<file path="src/rtl/ahb3lite_pkg.sv">
// ----------------------------------------------------------------------------
// ahb3lite_pkg: AHB3-Lite encodings, request length codes and master FSM states.
// Rev 1.0
// ----------------------------------------------------------------------------
`default_nettype none

package ahb3lite_pkg;

  localparam logic [1:0] HTRANS_IDLE   = 2'b00;
  localparam logic [1:0] HTRANS_BUSY   = 2'b01;
  localparam logic [1:0] HTRANS_NONSEQ = 2'b10;
  localparam logic [1:0] HTRANS_SEQ    = 2'b11;

  localparam logic [2:0] HSIZE_BYTE  = 3'b000;
  localparam logic [2:0] HSIZE_HWORD = 3'b001;
  localparam logic [2:0] HSIZE_WORD  = 3'b010;
  localparam logic [2:0] HSIZE_DWORD = 3'b011;

  localparam logic [2:0] HBURST_SINGLE = 3'b000;
  localparam logic [2:0] HBURST_INCR   = 3'b001;
  localparam logic [2:0] HBURST_WRAP4  = 3'b010;
  localparam logic [2:0] HBURST_INCR4  = 3'b011;
  localparam logic [2:0] HBURST_WRAP8  = 3'b100;
  localparam logic [2:0] HBURST_INCR8  = 3'b101;
  localparam logic [2:0] HBURST_WRAP16 = 3'b110;
  localparam logic [2:0] HBURST_INCR16 = 3'b111;

  localparam logic HRESP_OKAY  = 1'b0;
  localparam logic HRESP_ERROR = 1'b1;

  localparam logic [3:0] HPROT_RESET = 4'b0011;

  localparam logic [1:0] REQ_LEN_SINGLE = 2'd0;
  localparam logic [1:0] REQ_LEN_INCR4  = 2'd1;
  localparam logic [1:0] REQ_LEN_INCR8  = 2'd2;
  localparam logic [1:0] REQ_LEN_INCR16 = 2'd3;

  typedef enum logic [1:0] {
    ST_IDLE = 2'd0,
    ST_ADDR = 2'd1,
    ST_ERR1 = 2'd2
  } mst_state_e;

  function automatic logic [2:0] len2hburst(input logic [1:0] len);
    case (len)
      REQ_LEN_INCR4:  return HBURST_INCR4;
      REQ_LEN_INCR8:  return HBURST_INCR8;
      REQ_LEN_INCR16: return HBURST_INCR16;
      default:        return HBURST_SINGLE;
    endcase
  endfunction

  // Beat counter preload: number of beats minus one.
  function automatic logic [3:0] len2cnt(input logic [1:0] len);
    case (len)
      REQ_LEN_INCR4:  return 4'd3;
      REQ_LEN_INCR8:  return 4'd7;
      REQ_LEN_INCR16: return 4'd15;
      default:        return 4'd0;
    endcase
  endfunction

endpackage

`default_nettype wire

</file>
<file path="src/rtl/ahb3lite_mst_addrgen.sv">
// ----------------------------------------------------------------------------
// ahb3lite_mst_addrgen: beat counter, next-address incrementer, last-beat flag.
// Counter present only with AHB3LITE_MST_BURST_EN. Rev 1.0
// ----------------------------------------------------------------------------
`default_nettype none

module ahb3lite_mst_addrgen
  import ahb3lite_pkg::*;
#(
  parameter int HADDR_SIZE = 32
) (
  input  logic                  HCLK,
  input  logic                  HRESETn,
  input  logic                  load_i,
  input  logic [1:0]            len_i,
  input  logic                  advance_i,
  input  logic [HADDR_SIZE-1:0] addr_i,
  input  logic [2:0]            size_i,
  output logic [HADDR_SIZE-1:0] addr_next_o,
  output logic                  last_o
);

  assign addr_next_o = addr_i + (HADDR_SIZE'(1) << size_i);

`ifdef AHB3LITE_MST_BURST_EN
  logic [3:0] cnt_q, cnt_d;

  always_comb begin
    cnt_d = cnt_q;
    if (load_i)         cnt_d = len2cnt(len_i);
    else if (advance_i) cnt_d = cnt_q - 4'd1;
  end

  always_ff @(posedge HCLK or negedge HRESETn) begin
    if (!HRESETn) cnt_q <= 4'd0;
    else          cnt_q <= cnt_d;
  end

  assign last_o = (cnt_q == 4'd0);
`else
  logic unused_ctrl;
  assign unused_ctrl = ^{HCLK, HRESETn, load_i, len_i, advance_i};
  assign last_o      = 1'b1;
`endif

endmodule

`default_nettype wire

</file>
<file path="src/rtl/ahb3lite_mst_port.sv">
// ----------------------------------------------------------------------------
// ahb3lite_mst_port: request/response port to pipelined AHB3-Lite master.
// INCR4/8/16 bursts enabled by defining AHB3LITE_MST_BURST_EN. Rev 1.0
// ----------------------------------------------------------------------------
`default_nettype none

module ahb3lite_mst_port
  import ahb3lite_pkg::*;
#(
  parameter int HADDR_SIZE = 32,
  parameter int HDATA_SIZE = 32
) (
  input  logic                  HCLK,
  input  logic                  HRESETn,
  output logic [HADDR_SIZE-1:0] HADDR,
  output logic [HDATA_SIZE-1:0] HWDATA,
  input  logic [HDATA_SIZE-1:0] HRDATA,
  output logic                  HWRITE,
  output logic [2:0]            HSIZE,
  output logic [2:0]            HBURST,
  output logic [3:0]            HPROT,
  output logic [1:0]            HTRANS,
  output logic                  HMASTLOCK,
  input  logic                  HREADY,
  input  logic                  HRESP,
  input  logic                  req_i,
  output logic                  req_ack_o,
  input  logic                  req_write_i,
  input  logic [HADDR_SIZE-1:0] req_addr_i,
  input  logic [2:0]            req_size_i,
  input  logic [3:0]            req_prot_i,
  input  logic [1:0]            req_len_i,
  output logic                  wdata_req_o,
  input  logic [HDATA_SIZE-1:0] wdata_i,
  output logic                  rsp_valid_o,
  output logic [HDATA_SIZE-1:0] rsp_rdata_o,
  output logic                  rsp_err_o,
  output logic                  rsp_last_o
);

  mst_state_e            state_q, state_d;
  logic [1:0]            htrans_q, htrans_d;
  logic [HADDR_SIZE-1:0] haddr_q, haddr_d;
  logic                  hwrite_q, hwrite_d;
  logic [2:0]            hsize_q, hsize_d;
  logic [2:0]            hburst_q, hburst_d;
  logic [3:0]            hprot_q, hprot_d;
  logic [HDATA_SIZE-1:0] hwdata_q, hwdata_d;
  logic                  dp_valid_q, dp_valid_d;
  logic                  dp_write_q, dp_write_d;
  logic                  dp_last_q, dp_last_d;
  logic                  rsp_valid_q, rsp_valid_d;
  logic [HDATA_SIZE-1:0] rsp_rdata_q, rsp_rdata_d;
  logic                  rsp_err_q, rsp_err_d;
  logic                  rsp_last_q, rsp_last_d;

  logic                  last;
  logic [HADDR_SIZE-1:0] addr_next;
  logic [2:0]            hburst_req;
  logic                  addr_done, dp_done, err_first, err_done, advance;

  assign addr_done = (state_q == ST_ADDR) & HREADY;
  assign dp_done   = dp_valid_q & HREADY;
  assign err_first = dp_valid_q & HRESP & ~HREADY & (state_q != ST_ERR1);
  assign err_done  = dp_done & HRESP;
  assign advance   = addr_done & ~last & ~err_done;

  assign req_ack_o   = req_i & HREADY &
                       ((state_q == ST_IDLE) | ((state_q == ST_ADDR) & last));
  assign wdata_req_o = addr_done & hwrite_q;

`ifdef AHB3LITE_MST_BURST_EN
  assign hburst_req = len2hburst(req_len_i);
`else
  assign hburst_req = HBURST_SINGLE;
`endif

  ahb3lite_mst_addrgen #(
    .HADDR_SIZE (HADDR_SIZE)
  ) u_addrgen (
    .HCLK        (HCLK),
    .HRESETn     (HRESETn),
    .load_i      (req_ack_o),
    .len_i       (req_len_i),
    .advance_i   (advance),
    .addr_i      (haddr_q),
    .size_i      (hsize_q),
    .addr_next_o (addr_next),
    .last_o      (last)
  );

  always_comb begin
    state_d     = state_q;
    htrans_d    = htrans_q;
    haddr_d     = haddr_q;
    hwrite_d    = hwrite_q;
    hsize_d     = hsize_q;
    hburst_d    = hburst_q;
    hprot_d     = hprot_q;
    hwdata_d    = hwdata_q;
    dp_valid_d  = dp_valid_q & ~HREADY;
    dp_write_d  = dp_write_q;
    dp_last_d   = dp_last_q;
    rsp_valid_d = 1'b0;
    rsp_rdata_d = rsp_rdata_q;
    rsp_err_d   = rsp_err_q;
    rsp_last_d  = rsp_last_q;

    if (dp_done) begin
      rsp_valid_d = 1'b1;
      rsp_err_d   = HRESP;
      rsp_last_d  = dp_last_q | HRESP;
      if (!dp_write_q) rsp_rdata_d = HRDATA;
    end

    if (addr_done) begin
      dp_valid_d = 1'b1;
      dp_write_d = hwrite_q;
      dp_last_d  = last;
      if (hwrite_q) hwdata_d = wdata_i;
    end

    case (state_q)
      ST_IDLE, ST_ADDR: begin
        if (err_first) begin
          // Cancel whatever is pending in the address phase.
          state_d  = ST_ERR1;
          htrans_d = HTRANS_IDLE;
        end else if (req_ack_o) begin
          state_d  = ST_ADDR;
          htrans_d = HTRANS_NONSEQ;
          haddr_d  = req_addr_i;
          hwrite_d = req_write_i;
          hsize_d  = req_size_i;
          hprot_d  = req_prot_i;
          hburst_d = hburst_req;
        end else if (err_done) begin
          state_d    = ST_IDLE;
          htrans_d   = HTRANS_IDLE;
          dp_valid_d = 1'b0;
        end else if (addr_done) begin
          if (last) begin
            state_d  = ST_IDLE;
            htrans_d = HTRANS_IDLE;
          end else begin
            htrans_d = HTRANS_SEQ;
            haddr_d  = addr_next;
          end
        end
      end
      ST_ERR1: begin
        htrans_d = HTRANS_IDLE;
        if (HREADY) state_d = ST_IDLE;
      end
      default: begin
        state_d  = ST_IDLE;
        htrans_d = HTRANS_IDLE;
      end
    endcase
  end

  always_ff @(posedge HCLK or negedge HRESETn) begin
    if (!HRESETn) begin
      state_q     <= ST_IDLE;
      htrans_q    <= HTRANS_IDLE;
      haddr_q     <= '0;
      hwrite_q    <= 1'b0;
      hsize_q     <= HSIZE_WORD;
      hburst_q    <= HBURST_SINGLE;
      hprot_q     <= HPROT_RESET;
      hwdata_q    <= '0;
      dp_valid_q  <= 1'b0;
      dp_write_q  <= 1'b0;
      dp_last_q   <= 1'b0;
      rsp_valid_q <= 1'b0;
      rsp_rdata_q <= '0;
      rsp_err_q   <= 1'b0;
      rsp_last_q  <= 1'b0;
    end else begin
      state_q     <= state_d;
      htrans_q    <= htrans_d;
      haddr_q     <= haddr_d;
      hwrite_q    <= hwrite_d;
      hsize_q     <= hsize_d;
      hburst_q    <= hburst_d;
      hprot_q     <= hprot_d;
      hwdata_q    <= hwdata_d;
      dp_valid_q  <= dp_valid_d;
      dp_write_q  <= dp_write_d;
      dp_last_q   <= dp_last_d;
      rsp_valid_q <= rsp_valid_d;
      rsp_rdata_q <= rsp_rdata_d;
      rsp_err_q   <= rsp_err_d;
      rsp_last_q  <= rsp_last_d;
    end
  end

  assign HTRANS      = htrans_q;
  assign HADDR       = haddr_q;
  assign HWRITE      = hwrite_q;
  assign HSIZE       = hsize_q;
  assign HBURST      = hburst_q;
  assign HPROT       = hprot_q;
  assign HWDATA      = hwdata_q;
  assign HMASTLOCK   = 1'b0;
  assign rsp_valid_o = rsp_valid_q;
  assign rsp_rdata_o = rsp_rdata_q;
  assign rsp_err_o   = rsp_err_q;
  assign rsp_last_o  = rsp_last_q;

`ifndef SYNTHESIS
  // A SEQ beat landing on a 1KB boundary means the requester's burst crossed it.
  a_no_1kb_cross: assert property (@(posedge HCLK) disable iff (!HRESETn)
    (htrans_q == HTRANS_SEQ) |-> (haddr_q[9:0] != 10'd0))
    else $error("burst crossed a 1KB boundary");
`endif

endmodule

`default_nettype wire

</file>
<file path="config.mk">
export PLATFORM = asap7
export DESIGN_NAME = ahb3lite_mst_port
export DESIGN_NICKNAME = d
export VERILOG_FILES = /design/src/rtl/ahb3lite_pkg.sv /design/src/rtl/ahb3lite_mst_addrgen.sv /design/src/rtl/ahb3lite_mst_port.sv
export SDC_FILE = /design/constraint.sdc
export NUM_CORES = 1
export LEC_CHECK = 0
export ABC_AREA = 1
export ABC_CLOCK_PERIOD_IN_PS = 200
export BUFFER_PORTS_ARGS = -buffer_cell BUFx3_ASAP7_75t_R
export CAP_MARGIN = 20
export CORE_UTILIZATION = 33
export CORNER = TC
export DETAILED_ROUTE_END_ITERATION = 8
export RECOVER_POWER = 100
export SYNTH_ARGS = -nofsm -noshare
export SYNTH_HDL_FRONTEND = slang
export SYNTH_SLANG_ARGS = --single-unit
</file>
<file path="constraint.sdc">
# times in ps, capacitances in fF
create_clock -name HCLK -period 200 [get_ports HCLK]
set_clock_uncertainty 5 [all_clocks]
set_input_delay 50 -clock HCLK [delete_from_list [all_inputs] [get_ports HCLK]]
set_output_delay 50 -clock HCLK [all_outputs]
set_load 1 [all_outputs]
</file>
# Word level (Yosys, flattened, before mapping)
# Index checks and enable logic that the tools add are counted.
dict set report word_totals {
  elab_cells 56
  output_inout_bits 115
  regBits 114
  in_bits 111
}
dict set report classes {
  reduce_logical 6
  mux 16
  eq_ne 5
  bitwise 15
}
# cell n
set op_table {}
lappend op_table {{$mux W32} 1}
lappend op_table {{$mux W2} 8}
lappend op_table {{$and A1 B1 Y1} 10}
lappend op_table {{$mux W1} 6}
lappend op_table {{$reduce_and A2 Y1} 3}
lappend op_table {{$ne A5 B5 Y1 const B} 1}
lappend op_table {{$ne A2 B2 Y1 const B} 2}
lappend op_table {{$pmux W2 S2} 1}
lappend op_table {{$not A1 Y1} 3}
lappend op_table {{$reduce_and A3 Y1} 1}
lappend op_table {{$eq A2 B1 Y1 const B} 1}
lappend op_table {{$eq A2 B2 Y1 const B} 1}
lappend op_table {{$logic_not A2 Y1} 1}
lappend op_table {{$or A1 B1 Y1} 2}
lappend op_table {{$reduce_or A2 Y1} 1}

# Logic depth before layout (Yosys ltp)
# Gate-level depths: netlist (run 1).
dict set report logic_depth {
  ltp_word 7
  ltp_mapped 7
}

# Cells and area by module
# Synthesis (run 1) repeated with hierarchy kept, for this count alone.
dict set report hier_totals {
  cells_unflattened 794
  area_unflattened_um2 104.291
}
# mod cells_per_inst n_inst area_per_inst_um2
set by_module_without_submodules {}
lappend by_module_without_submodules {ahb3lite_mst_port 579 1 80.919}
lappend by_module_without_submodules {ahb3lite_mst_addrgen 215 1 23.372}

# Worst setup path after synthesis (run 1)
# No wires, ideal clock.
dict set report synth_timing {
  kind {register to register}
  from {register dp_valid_q}
  to {register rsp_rdata_q[10], in the netlist rsp_rdata_o[10]}
  path_slack_ps -23.6
  t_required_ps 175.8
  arrival_ps 199.4
  setup_ps 19.2
  stages_incl_launch_ff 6
  period_less_slack_ps 223.6
  cell_sequence {DFFASRHQNx1 -> INVx1 -> NAND2x2 -> NOR2x2 -> BUFx2 -> AO21x1}
}
dict set report synth_between {
  elab_chain_len 2
}
# item line_no
set synth_rtl {}
lappend synth_rtl {{start, declared} ahb3lite_mst_port.sv:49} ;# logic dp_valid_q, dp_valid_d;
lappend synth_rtl {{start signal, assigned} ahb3lite_mst_port.sv:188} ;# dp_valid_q <= dp_valid_d;
lappend synth_rtl {{$and A1 B1 Y1} ahb3lite_mst_port.sv:63} ;# assign dp_done = dp_valid_q & HREADY;
lappend synth_rtl {{$reduce_and A2 Y1 (no line)} n/a}
lappend synth_rtl {{end signal, assigned} ahb3lite_mst_port.sv:192} ;# rsp_rdata_q <= rsp_rdata_d;
lappend synth_rtl {{end, declared} ahb3lite_mst_port.sv:53} ;# logic [HDATA_SIZE-1:0] rsp_rdata_q, rsp_rdata_d;
# Every way passes these cells.
# A chain may end at the register's enable or synchronous reset.

# Worst setup path in the final report (run 1)
dict set report layout_timing {
  from {register state_q[1]}
  to {output port req_ack_o}
}
dict set report layout_between {
  elab_chain_len 3
  word_cells_on_any_way 4
  classes_between {eq/ne: 1; bitwise: 2; reduce/logical: 1}
}
# item line_no
set layout_rtl {}
lappend layout_rtl {{start, declared} ahb3lite_mst_port.sv:41} ;# mst_state_e state_q, state_d;
lappend layout_rtl {{start signal, assigned} ahb3lite_mst_port.sv:180} ;# state_q <= state_d;
lappend layout_rtl {{$eq A2 B1 Y1 / $logic_not A2 Y1 (equally long branches)} ahb3lite_mst_port.sv:69} ;# ((state_q == ST_IDLE) | ((state_q == ST_ADDR) & last));
lappend layout_rtl {{$or A1 B1 Y1 (*)} ahb3lite_mst_port.sv:69}
lappend layout_rtl {{$and A1 B1 Y1 (*)} ahb3lite_mst_port.sv:68} ;# assign req_ack_o = req_i & HREADY &
lappend layout_rtl {{end, declared} ahb3lite_mst_port.sv:27} ;# output logic req_ack_o,
# Mark *: on every way between the ends. The rest lies on a longest branch, timed or not.

==> impl_metrics.yaml, run 1 <==
grt:
  grt_max_degree: 34
  first_global_vias: 7054
  overflow: 0
  grt_use_total_pct: 8.94
  grt_pass1_wl_mm: 3.26
timing:
  tns_ps: -6004
  rsz0062_at_grt: "true"
  relSlewSlack_pct: 53.3
  timing.final.crit_share_pct: 141
  report.final.setup_viol: 214
  worst_slack_ps: -82.1
  hold_viol_final: 0
  final.min_clock_period_ps: 282
  drv_slew: 0
  worst_pin_slew_ps: 149
  fmax_ghz: 3.55
setup_path:
  rr_endpoint: "HADDR[31]$_DFFE_PN0P_"
  start_kind: "flip-flop"
  reg2reg_from: "state_q[1]$_DFFE_PN0P_"
  critPathMaxFanout: 3
  critPathCaptureType: "output port"
  rr_worst_depth: 8
  reg2reg_slack_ps: -49
  critPathRequiredTime_ps: 145
  worstSetupPathType: "flip-flop to output port"
  critPathArrivalTime_ps: 227
min_path:
  min_from: "HRESP"
  min_path_type: "primary input to flip-flop"
  hold_path_depth: 4
  hold_end: "rsp_last_o$_DFFE_PN0P_"
clocking:
  ctsRootBufferMaster: "BUFx4"
  path_clk_slew_ps: 14
  max-clock-path-buffers: 2
  h-tree-depth: 4
  clk_latency_ps: 81
  cts_buffers: 17
  cts_tree: "built"
  numClockSinks: 113
yosys:
  synth_cell_types: 21
  synth.area.top_cells: "DFFASRHQNx1 58%, NOR2x1 12%, AO21x1 9.2%"
  avgSynthCellArea_um2: 0.149
  synthCells: 492
  synth_area_leader_cell: "DFFASRHQNx1"
  syn_area_um2: 73.4
  synth_top_area_share_pct: 58.4
  ys_seq_area_share_pct: 58.4
  ys_warn_count: 1
  synth_seq_cells: 113
run_status:
  violations: "setup timing"
  status: "finished, violations left"
route:
  drc: 0
  drt_iter0_drc: 99
  num_vias: 7078
  routedWlPerCell_um: 1.61
  drtPass1Iterations: 3
  ant_nets: 0
  vias_per_cell: 5.33
  finalWirelength_mm: 2.14
layout:
  final_common_cell: "BUFx3"
  num_antenna_cells: 0
  most-common-layout-cells: "343 x BUFx3, 222 x BUFx2, 113 x DFFASRHQNx1, 113 x TIEHIx1, 113 x INVx1"
  final_util_pct: 65.3
  fin_area_um2: 141
  drive_gt1_share_pct: 57.7
  final_nets: 1317
  syn_to_final_growth_pct: 92.5
placement:
  post-place-ws_ps: -19.8
  dpl-instance-area_um2: 101
  dpl.hpwl_mm: 1.24
  gp_congestion: 0.548
  io_buffers: 218
floorplanning:
  ios: 226
  die_x_um: 16.9
  coreArea_um2: 217
  initial_core_util_pct: 33.9
  dieArea_um2: 286
  fp-row-count: 54
  die_y_um: 16.9
run:
  maxCapViolations: 0
power:
  power_density_nw_per_um2: 24600
  vdd_drop_max_mv: 8.55
  leakagePower_nw: 122
-- synthesized netlist by cell type, drive strengths merged --
| cell | n |
|---|---|
| NOR2 | 107 |
| OAI21 | 3 |
| TIELO | 1 |
| TIEHI | 1 |
| AO21 | 77 |
| OA21 | 1 |
| BUF | 28 |
| INV | 117 |
| AOI21 | 34 |
| NAND2 | 5 |
| DFFASRHQN | 113 |
| NOR3 | 2 |
| AND3 | 2 |
| OR3 | 1 |
-- sequential cells by signal, summed over array words and instances (netlist names) --
register	cells
HSIZE	3
dp_valid_q	1
rsp_last_o	1
HWDATA	32
HTRANS	1
HADDR	32
rsp_err_o	1
rsp_valid_o	1
state_q	2
rsp_rdata_o	32
dp_last_q	1
dp_write_q	1
HWRITE	1
HPROT	4
-- cells by family after synthesis --
family	synth area share, %
other	0.119
AOI/OAI and AO/OA	15.2
DFF	58.4
and+or+nand+nor	14.6
buffers and inverters	11.7
-- where the power goes --
group | internal (mW) | switching [mW] | total (mW)
Clock | 0.444 | 0.306 | 0.751
Sequential | 0.954 | 0.142 | 1.10
Combinational | 1.01 | 0.617 | 1.63
Total | 2.41 | 1.06 | 3.48
-- how the worst max path moves through the flow --
stage	startpoint	to	slack [ps]	cells past startpoint
detailed placement	HREADY	rsp_rdata_o[29]$_DFFE_PN0P_	-20	7
global route	state_q[0]$_DFFE_PN0P_	wdata_req_o	-93	5
finish	state_q[1]$_DFFE_PN0P_	req_ack_o	-82	4
floorplan	dp_valid_q$_DFF_PN0_	rsp_rdata_o[10]$_DFFE_PN0P_	-19	6
global placement	HREADY	rsp_rdata_o[29]$_DFFE_PN0P_	-18	7
CTS	state_q[0]$_DFFE_PN0P_	wdata_req_o	-85	5
-- layout make-up --
| cell class | count | area (um2) |
|---|---|---|
| clock buffers | 21 | 4.10 |
| multi-input cells | 233 | 25.1 |
| fillers | 1062 | 75.2 |
| inverters | 117 | 5.18 |
| clock inverters | 11 | 0.948 |
| flip-flops and latches | 113 | 42.8 |
| tie cells | 118 | 5.16 |
| repair buffers | 606 | 54.8 |
| well taps | 108 | 3.15 |
-- per-layer routing --
| layer | share of wire, % | track usage [%] | wire length, um | vias to the layer above |
|---|---|---|---|---|
| M7 | 0 | 0 | 0 | - |
| M6 | 0 | 0 | 0 | 0 |
| M5 | 4.4 | 2.80 | 95 | 0 |
| M4 | 11 | 4.24 | 234 | 129 |
| M3 | 50 | 18.5 | 1080 | 432 |
| M2 | 34 | 18.2 | 731 | 3746 |
| M1 | - | - | - | 2771 |
-- per-stage QoR --
step                cells  hold WS [ps]  total power [mW]
detailed placement    938          51.9              2.13
global placement      938          51.1              2.12
global route         1327          5.15              3.60
CTS                  1286          5.31              3.28
floorplan             608          18.3              1.64
finish               1327          8.70              3.48
-- timing repair --
action	CTS	global route
setup buffers	87	39
gates resized for setup	47	62
endpoints found under the hold margin	118	0
hold buffers	211	0
endpoints found under the setup margin	208	215
pin swaps	8	17
cloned	18	3
-- critical path, cell delays in order (launching register included) --
cell         delay [ps]
DFFASRHQNx1          60
BUFx3                26
AND3x4               25
BUFx6f               18
BUFx6f               16
No activity file was read; power rests on OpenSTA's default activity.
==> run 2: changes to the inputs <==
--- a/config.mk
+++ b/config.mk
@@ -12,7 +12,6 @@
 export CORE_UTILIZATION = 33
 export CORNER = TC
 export DETAILED_ROUTE_END_ITERATION = 8
-export RECOVER_POWER = 100
 export SYNTH_ARGS = -nofsm -noshare
 export SYNTH_HDL_FRONTEND = slang
 export SYNTH_SLANG_ARGS = --single-unit
==> run 2 against run 1 <==
Against the previous run: the flow still finishes with violations (setup timing); clock-buffer cell count unchanged; routed wire length about the same; non-clock buffer count unchanged; first-iteration DRC count up 6.1%; highest routed layer unchanged.
==> impl_metrics.yaml, run 2 (synthesis gave the netlist of run 1 again) <==
setup_path:
  critPathArrivalTime_ps: 227
  max_stage_delay_ps: 60
  timing.critical_path.from: "state_q[1]$_DFFE_PN0P_"
  rr_endpoint: "HADDR[31]$_DFFE_PN0P_"
  crit_top_cell: "BUFx6f"
  critPathMaxFanout: 3
  start_kind: "flip-flop"
  critPathRequiredTime_ps: 145
  crit_slowest_cell: "DFFASRHQNx1"
  reg2reg_from: "state_q[1]$_DFFE_PN0P_"
  worstSetupPathType: "flip-flop to output port"
  path_cells: "BUFx3 -> AND3x4 -> BUFx6f -> BUFx6f"
  reg2reg_slack_ps: -50
  rr_worst_depth: 8
  critPathCaptureType: "output port"
  endpoint: "req_ack_o"
placement:
  gp_congestion: 0.548
  dpl.hpwl_mm: 1.24
  io_buffers: 218
  post-place-ws_ps: -19.8
  dp_cells: 938
layout:
  syn_to_final_growth_pct: 92.9
  instances_no_fill: 1327
  final_common_cell: "BUFx3"
  regArea_um2: 42.8
  most-common-layout-cells: "350 x BUFx3, 213 x BUFx2, 113 x DFFASRHQNx1, 113 x TIEHIx1, 112 x INVx1"
  multi_input_area_um2: 25.1
  nFillCells: 1060
  num_antenna_cells: 0
  final_nets: 1317
  drive_gt1_share_pct: 57.8
clocking:
  clk_latency_ps: 81
  cts_tree: "built"
  max-clock-path-buffers: 2
  numClockSinks: 113
  h-tree-depth: 4
  path_clk_slew_ps: 14
  cts_buffers: 17
  ctsRootBufferMaster: "BUFx4"
grt:
  grt_pass1_wl_mm: 3.26
  grt_max_degree: 34
  first_global_vias: 7054
  grt_use_total_pct: 8.94
  overflow: 0
power:
  leakagePower_nw: 123
  power_density_nw_per_um2: 24600
  vdd_drop_max_mv: 8.55
timing:
  worst_pin_slew_ps: 67.2
  report.final.setup_viol: 214
  final.min_clock_period_ps: 282
  relSlewSlack_pct: 79.0
  fmax_ghz: 3.54
  worst_slack_ps: -82.3
  hold_viol_final: 0
  rsz0062_at_grt: "true"
  drv_slew: 0
  timing.final.crit_share_pct: 141
route:
  num_vias: 7090
  drt_iter0_drc: 105
  drtPass1Iterations: 3
  routedWlPerCell_um: 1.61
  ant_nets: 0
  vias_per_cell: 5.34
  drc: 0
  finalWirelength_mm: 2.14
run_status:
  violations: "setup timing"
  status: "finished, violations left"
run:
  maxCapViolations: 0
floorplanning:
  initial_core_util_pct: 33.9
  die_x_um: 16.9
  dieArea_um2: 286
  ios: 226
  fp-row-count: 54
  die_y_um: 16.9
  coreArea_um2: 217
min_path:
  min_path_type: "primary input to flip-flop"
  min_from: "HRESP"
run 2: cell count changes in the layout (fill, tap and decap cells not counted):
cell    delta
BUFx3      +7
INVx2      +1
INVx1      -1
BUFx2      -9
BUFx6f     +2
run 2: how the worst min path moves through the flow:
| stage | depth (start not counted) | slack (ps) | endpoint |
|---|---|---|---|
| after floorplan | 0 | 18 | HPROT[0]$_DFFE_PN1P_ |
| after global placement | 1 | 51 | dp_last_q$_DFFE_PN0P_ |
| after detailed placement | 1 | 52 | dp_last_q$_DFFE_PN0P_ |
| after CTS | 4 | 5 | rsp_last_o$_DFFE_PN0P_ |
| after global routing | 4 | 5 | rsp_last_o$_DFFE_PN0P_ |
| final | 4 | 9 | rsp_last_o$_DFFE_PN0P_ |
run 2: critical path: cells and delay by family, from the launching register on:
| kind | cells | cell delay [ps] |
|---|---|---|
| buffers and inverters | 3 | 59 |
| flip-flops | 1 | 60 |
| AND/OR/NAND/NOR | 1 | 25 |
run 2: layout make-up:
class	instances	area share, %
flip-flops and latches	113	30.3
well taps	108	2.22
inverters	117	3.67
repair buffers	606	38.9
tie cells	118	3.65
clock buffers	21	2.89
multi-input cells	233	17.8
clock inverters	11	0.669
run 2: per-stage QoR:
stage                     power [mW]  utilization (%)  cell area [um2]  setup TNS (ps)  hold WS, ps
after floorplan                 1.64                -             78.6           -1180         18.3
after global placement          2.12             46.9              101           -1174         51.1
after detailed placement        2.13             46.9              101           -1288         51.9
after CTS                       3.28             62.2              135           -6261         5.31
after global routing            3.60             65.4              142           -7686         5.15
final                           3.48             65.4              142           -5979         8.60
run 2: what timing repair did:
item / 4_1_cts / 5_1_grt
endpoints found under the hold margin: 118 / 0
hold buffers: 211 / 0
gates cloned: 18 / 3
resized for setup: 47 / 62
setup buffers: 87 / 39
endpoints found under the setup margin: 208 / 215
pin swaps: 8 / 17
run 2: routing by layer:
layer  global-route usage, %  wire length [um]
M5                      2.80                95
M3                      18.5              1080
M7                         0                 0
M4                      4.24               235
M6                         0                 0
M2                      18.2               731
run 2: where the power goes:
group,internal (mW),switching [mW],leakage [nW]
Clock,0.444,0.306,7.15
Combinational,1.01,0.617,95.5
Sequential,0.954,0.142,20.0
==> run 3: changes to the inputs <==
--- a/config.mk
+++ b/config.mk
@@ -5,8 +5,6 @@
 export SDC_FILE = /design/constraint.sdc
 export NUM_CORES = 1
 export LEC_CHECK = 0
-export ABC_AREA = 1
-export ABC_CLOCK_PERIOD_IN_PS = 200
 export BUFFER_PORTS_ARGS = -buffer_cell BUFx3_ASAP7_75t_R
 export CAP_MARGIN = 20
 export CORE_UTILIZATION = 33
==> run 3 against run 2 <==
Against the previous run: critical endpoint unchanged; flip-flop and latch count unchanged; combinational power fell by 34%; the flow still finishes with violations (setup timing); highest routed layer unchanged; core utilization down 11 points; first-iteration DRC count increased by 25%; register-to-register slack improved by 13 ps; largest cell class is now registers; via count is 9.4% lower.
==> impl_metrics.yaml, run 3 <==
route:
  wl_m3_um: 870
  wl_m2_um: 734
  ant_nets: 0
  routedWlPerCell_um: 1.77
  finalWirelength_mm: 1.98
  vias_per_cell: 5.76
  num_vias: 6426
  drtPass1Iterations: 3
  drc: 0
  wl_m4_um: 280
  drt_iter0_drc: 131
power:
  leakagePower_nw: 95.6
  finalPower_mw: 2.80
  power_density_nw_per_um2: 23700
  vdd_drop_max_mv: 7.38
timing:
  fmax_ghz: 3.63
  timing.final.crit_share_pct: 138
  drv_slew: 0
  rsz0062_at_grt: "true"
  report.final.setup_viol: 185
  tns_ps: -4727
  final.min_clock_period_ps: 275
  worst_pin_slew_ps: 88.4
  relSlewSlack_pct: 72.4
  worst_slack_ps: -75.4
  hold_viol_final: 0
yosys:
  synth_area_leader_cell: "DFFASRHQNx1"
  ys.flop_type: "DFFASRHQNx1"
  netlist_top_cells_count: "113 x DFFASRHQNx1, 113 x INVx1, 106 x AO21x1"
  syn_area_um2: 72.6
  synth.area.top_cells: "DFFASRHQNx1 59%, AO21x1 13%, INVx1 6.8%"
  avgSynthCellArea_um2: 0.146
  synthCells: 497
  synth_seq_cells: 113
  synth_cell_types: 27
  synth_top_area_share_pct: 59.0
  async_reset_ff_share_pct: 100
  ys_seq_area_share_pct: 59.0
  ys_warn_count: 1
grt:
  grt_pass1_wl_mm: 3.02
  grt_use_total_pct: 8.31
  grt_max_degree: 41
  first_global_vias: 6017
  overflow: 0
layout:
  final_nets: 1106
  drive_gt1_share_pct: 48.2
  nFillCells: 1125
  fin_area_um2: 118
  final_common_cell: "BUFx3"
  num_antenna_cells: 0
  syn_to_final_growth_pct: 63.1
  most-common-layout-cells: "259 x BUFx3, 113 x DFFASRHQNx1, 113 x TIEHIx1"
clocking:
  numClockSinks: 113
  h-tree-depth: 4
  cts_tree: "built"
  max-clock-path-buffers: 2
  cts_buffers: 17
  ctsRootBufferMaster: "BUFx4"
  path_clk_slew_ps: 14
  clk_latency_ps: 81
setup_path:
  path_cells: "BUFx3 -> NAND3x2 -> INVx4 -> BUFx6f"
  worstSetupPathType: "flip-flop to output port"
  critPathRequiredTime_ps: 145
  max_stage_delay_ps: 63
  critPathTopFamily: "flip-flops"
  critPathCaptureType: "output port"
  critPathArrivalTime_ps: 220
  path_buf_inv: 3
  critPathMaxFanout: 2
  crit_slowest_cell: "DFFASRHQNx1"
  start_kind: "flip-flop"
floorplanning:
  coreArea_um2: 216
  die_x_um: 16.8
  initial_core_util_pct: 33.6
  die_y_um: 16.8
  ios: 226
  fp-row-count: 54
  dieArea_um2: 283
min_path:
  min_path_type: "primary input to flip-flop"
placement:
  dpl.hpwl_mm: 1.34
  gp_congestion: 0.547
  post-place-ws_ps: -18.0
  dpl-instance-area_um2: 101
  io_buffers: 218
run:
  maxCapViolations: 0
run_status:
  status: "finished, violations left"
  violations: "setup timing"
[run 3: cell types whose count changed in the layout (fill, tap and decap cells not counted), moves of 6 or more]
cell	previous run	this run
NOR2x2	56	1
AND3x1	0	34
AND2x4	0	6
BUFx2	213	112
AOI21x1	34	1
NOR2x1	52	1
AND4x1	0	33
AND2x2	0	33
AO21x1	77	106
BUFx3	350	259
[run 3: metal layers]
layer,vias up,GRT usage (%),share of wire [%]
M7,-,0,0
M6,0,0,0
M5,0,2.75,4.7
M4,119,5.06,14
M3,470,15.0,44
M2,3393,18.4,37
M1,2444,-,-
[run 3: stage by stage]
stage / util (%) / std cells / hold WS (ps)
CTS: 53.9 / 1093 / 0.626
global placement: 46.8 / 935 / 49.8
detailed placement: 46.8 / 935 / 50.4
floorplan: - / 613 / 18.3
finish: 54.9 / 1115 / 9.59
global route: 54.9 / 1115 / 3.79
[run 3: cell type report]
class / count / area, um2 / area share [%]
sequential: 113 / 42.8 / 36.2
timing repair buffer: 398 / 35.4 / 29.9
multi-input combinational: 231 / 21.6 / 18.3
inverter: 116 / 5.18 / 4.37
tie: 118 / 5.16 / 4.36
clock buffer: 24 / 4.45 / 3.76
tap: 108 / 3.15 / 2.66
clock inverter: 7 / 0.583 / 0.493
[run 3: path summary, 6_finish.rpt]
check	to	cells past startpoint	start	slack, ps
worst min-delay path	HWDATA[17]$_DFFE_PN0P_	4	wdata_i[17]	10
max in group asynchronous	HPROT[0]$_DFFE_PN1P_	4	HRESETn	102
worst max-delay path	req_ack_o	4	state_q[1]$_DFFE_PN0P_	-75
worst min register to register	dp_last_q$_DFFE_PN0P_	1	dp_last_q$_DFFE_PN0P_	50
worst max register to register	HADDR[13]$_DFFE_PN0P_	7	state_q[1]$_DFFE_PN0P_	-36
min in group asynchronous	rsp_rdata_o[27]$_DFFE_PN0P_	4	HRESETn	11
[run 3: kinds of logic (layout without fill, tap and decap cells)]
group | count (synthesis) | after routing | share of synthesized area (%)
buffers and inverters | 151 | 545 | 11.6
AOI/OAI and AO/OA | 114 | 114 | 14.0
and+or+nand+nor | 117 | 117 | 15.2
other | 2 | 118 | 0.121
DFF | 113 | 113 | 59.0
[run 3: worst register-to-register path: cells and delay by family (launching register included)]
family / cells / stage delay, ps
flops: 1 / 63
simple gates: 1 / 20
compound gates: 1 / 23
buf+inv: 5 / 105
[run 3: repair_timing]
action,CTS,global route
pin swaps,5,15
hold buffers,108,1
setup endpoints to repair,183,186
gates resized for setup,15,8
setup buffers,16,20
endpoints found under the hold margin,123,2
cloned,3,3
[run 3: report_power, final]
| group | internal (mW) | switching (mW) |
|---|---|---|
| logic | 0.625 | 0.459 |
| registers | 0.902 | 0.0652 |
| clock network | 0.465 | 0.286 |
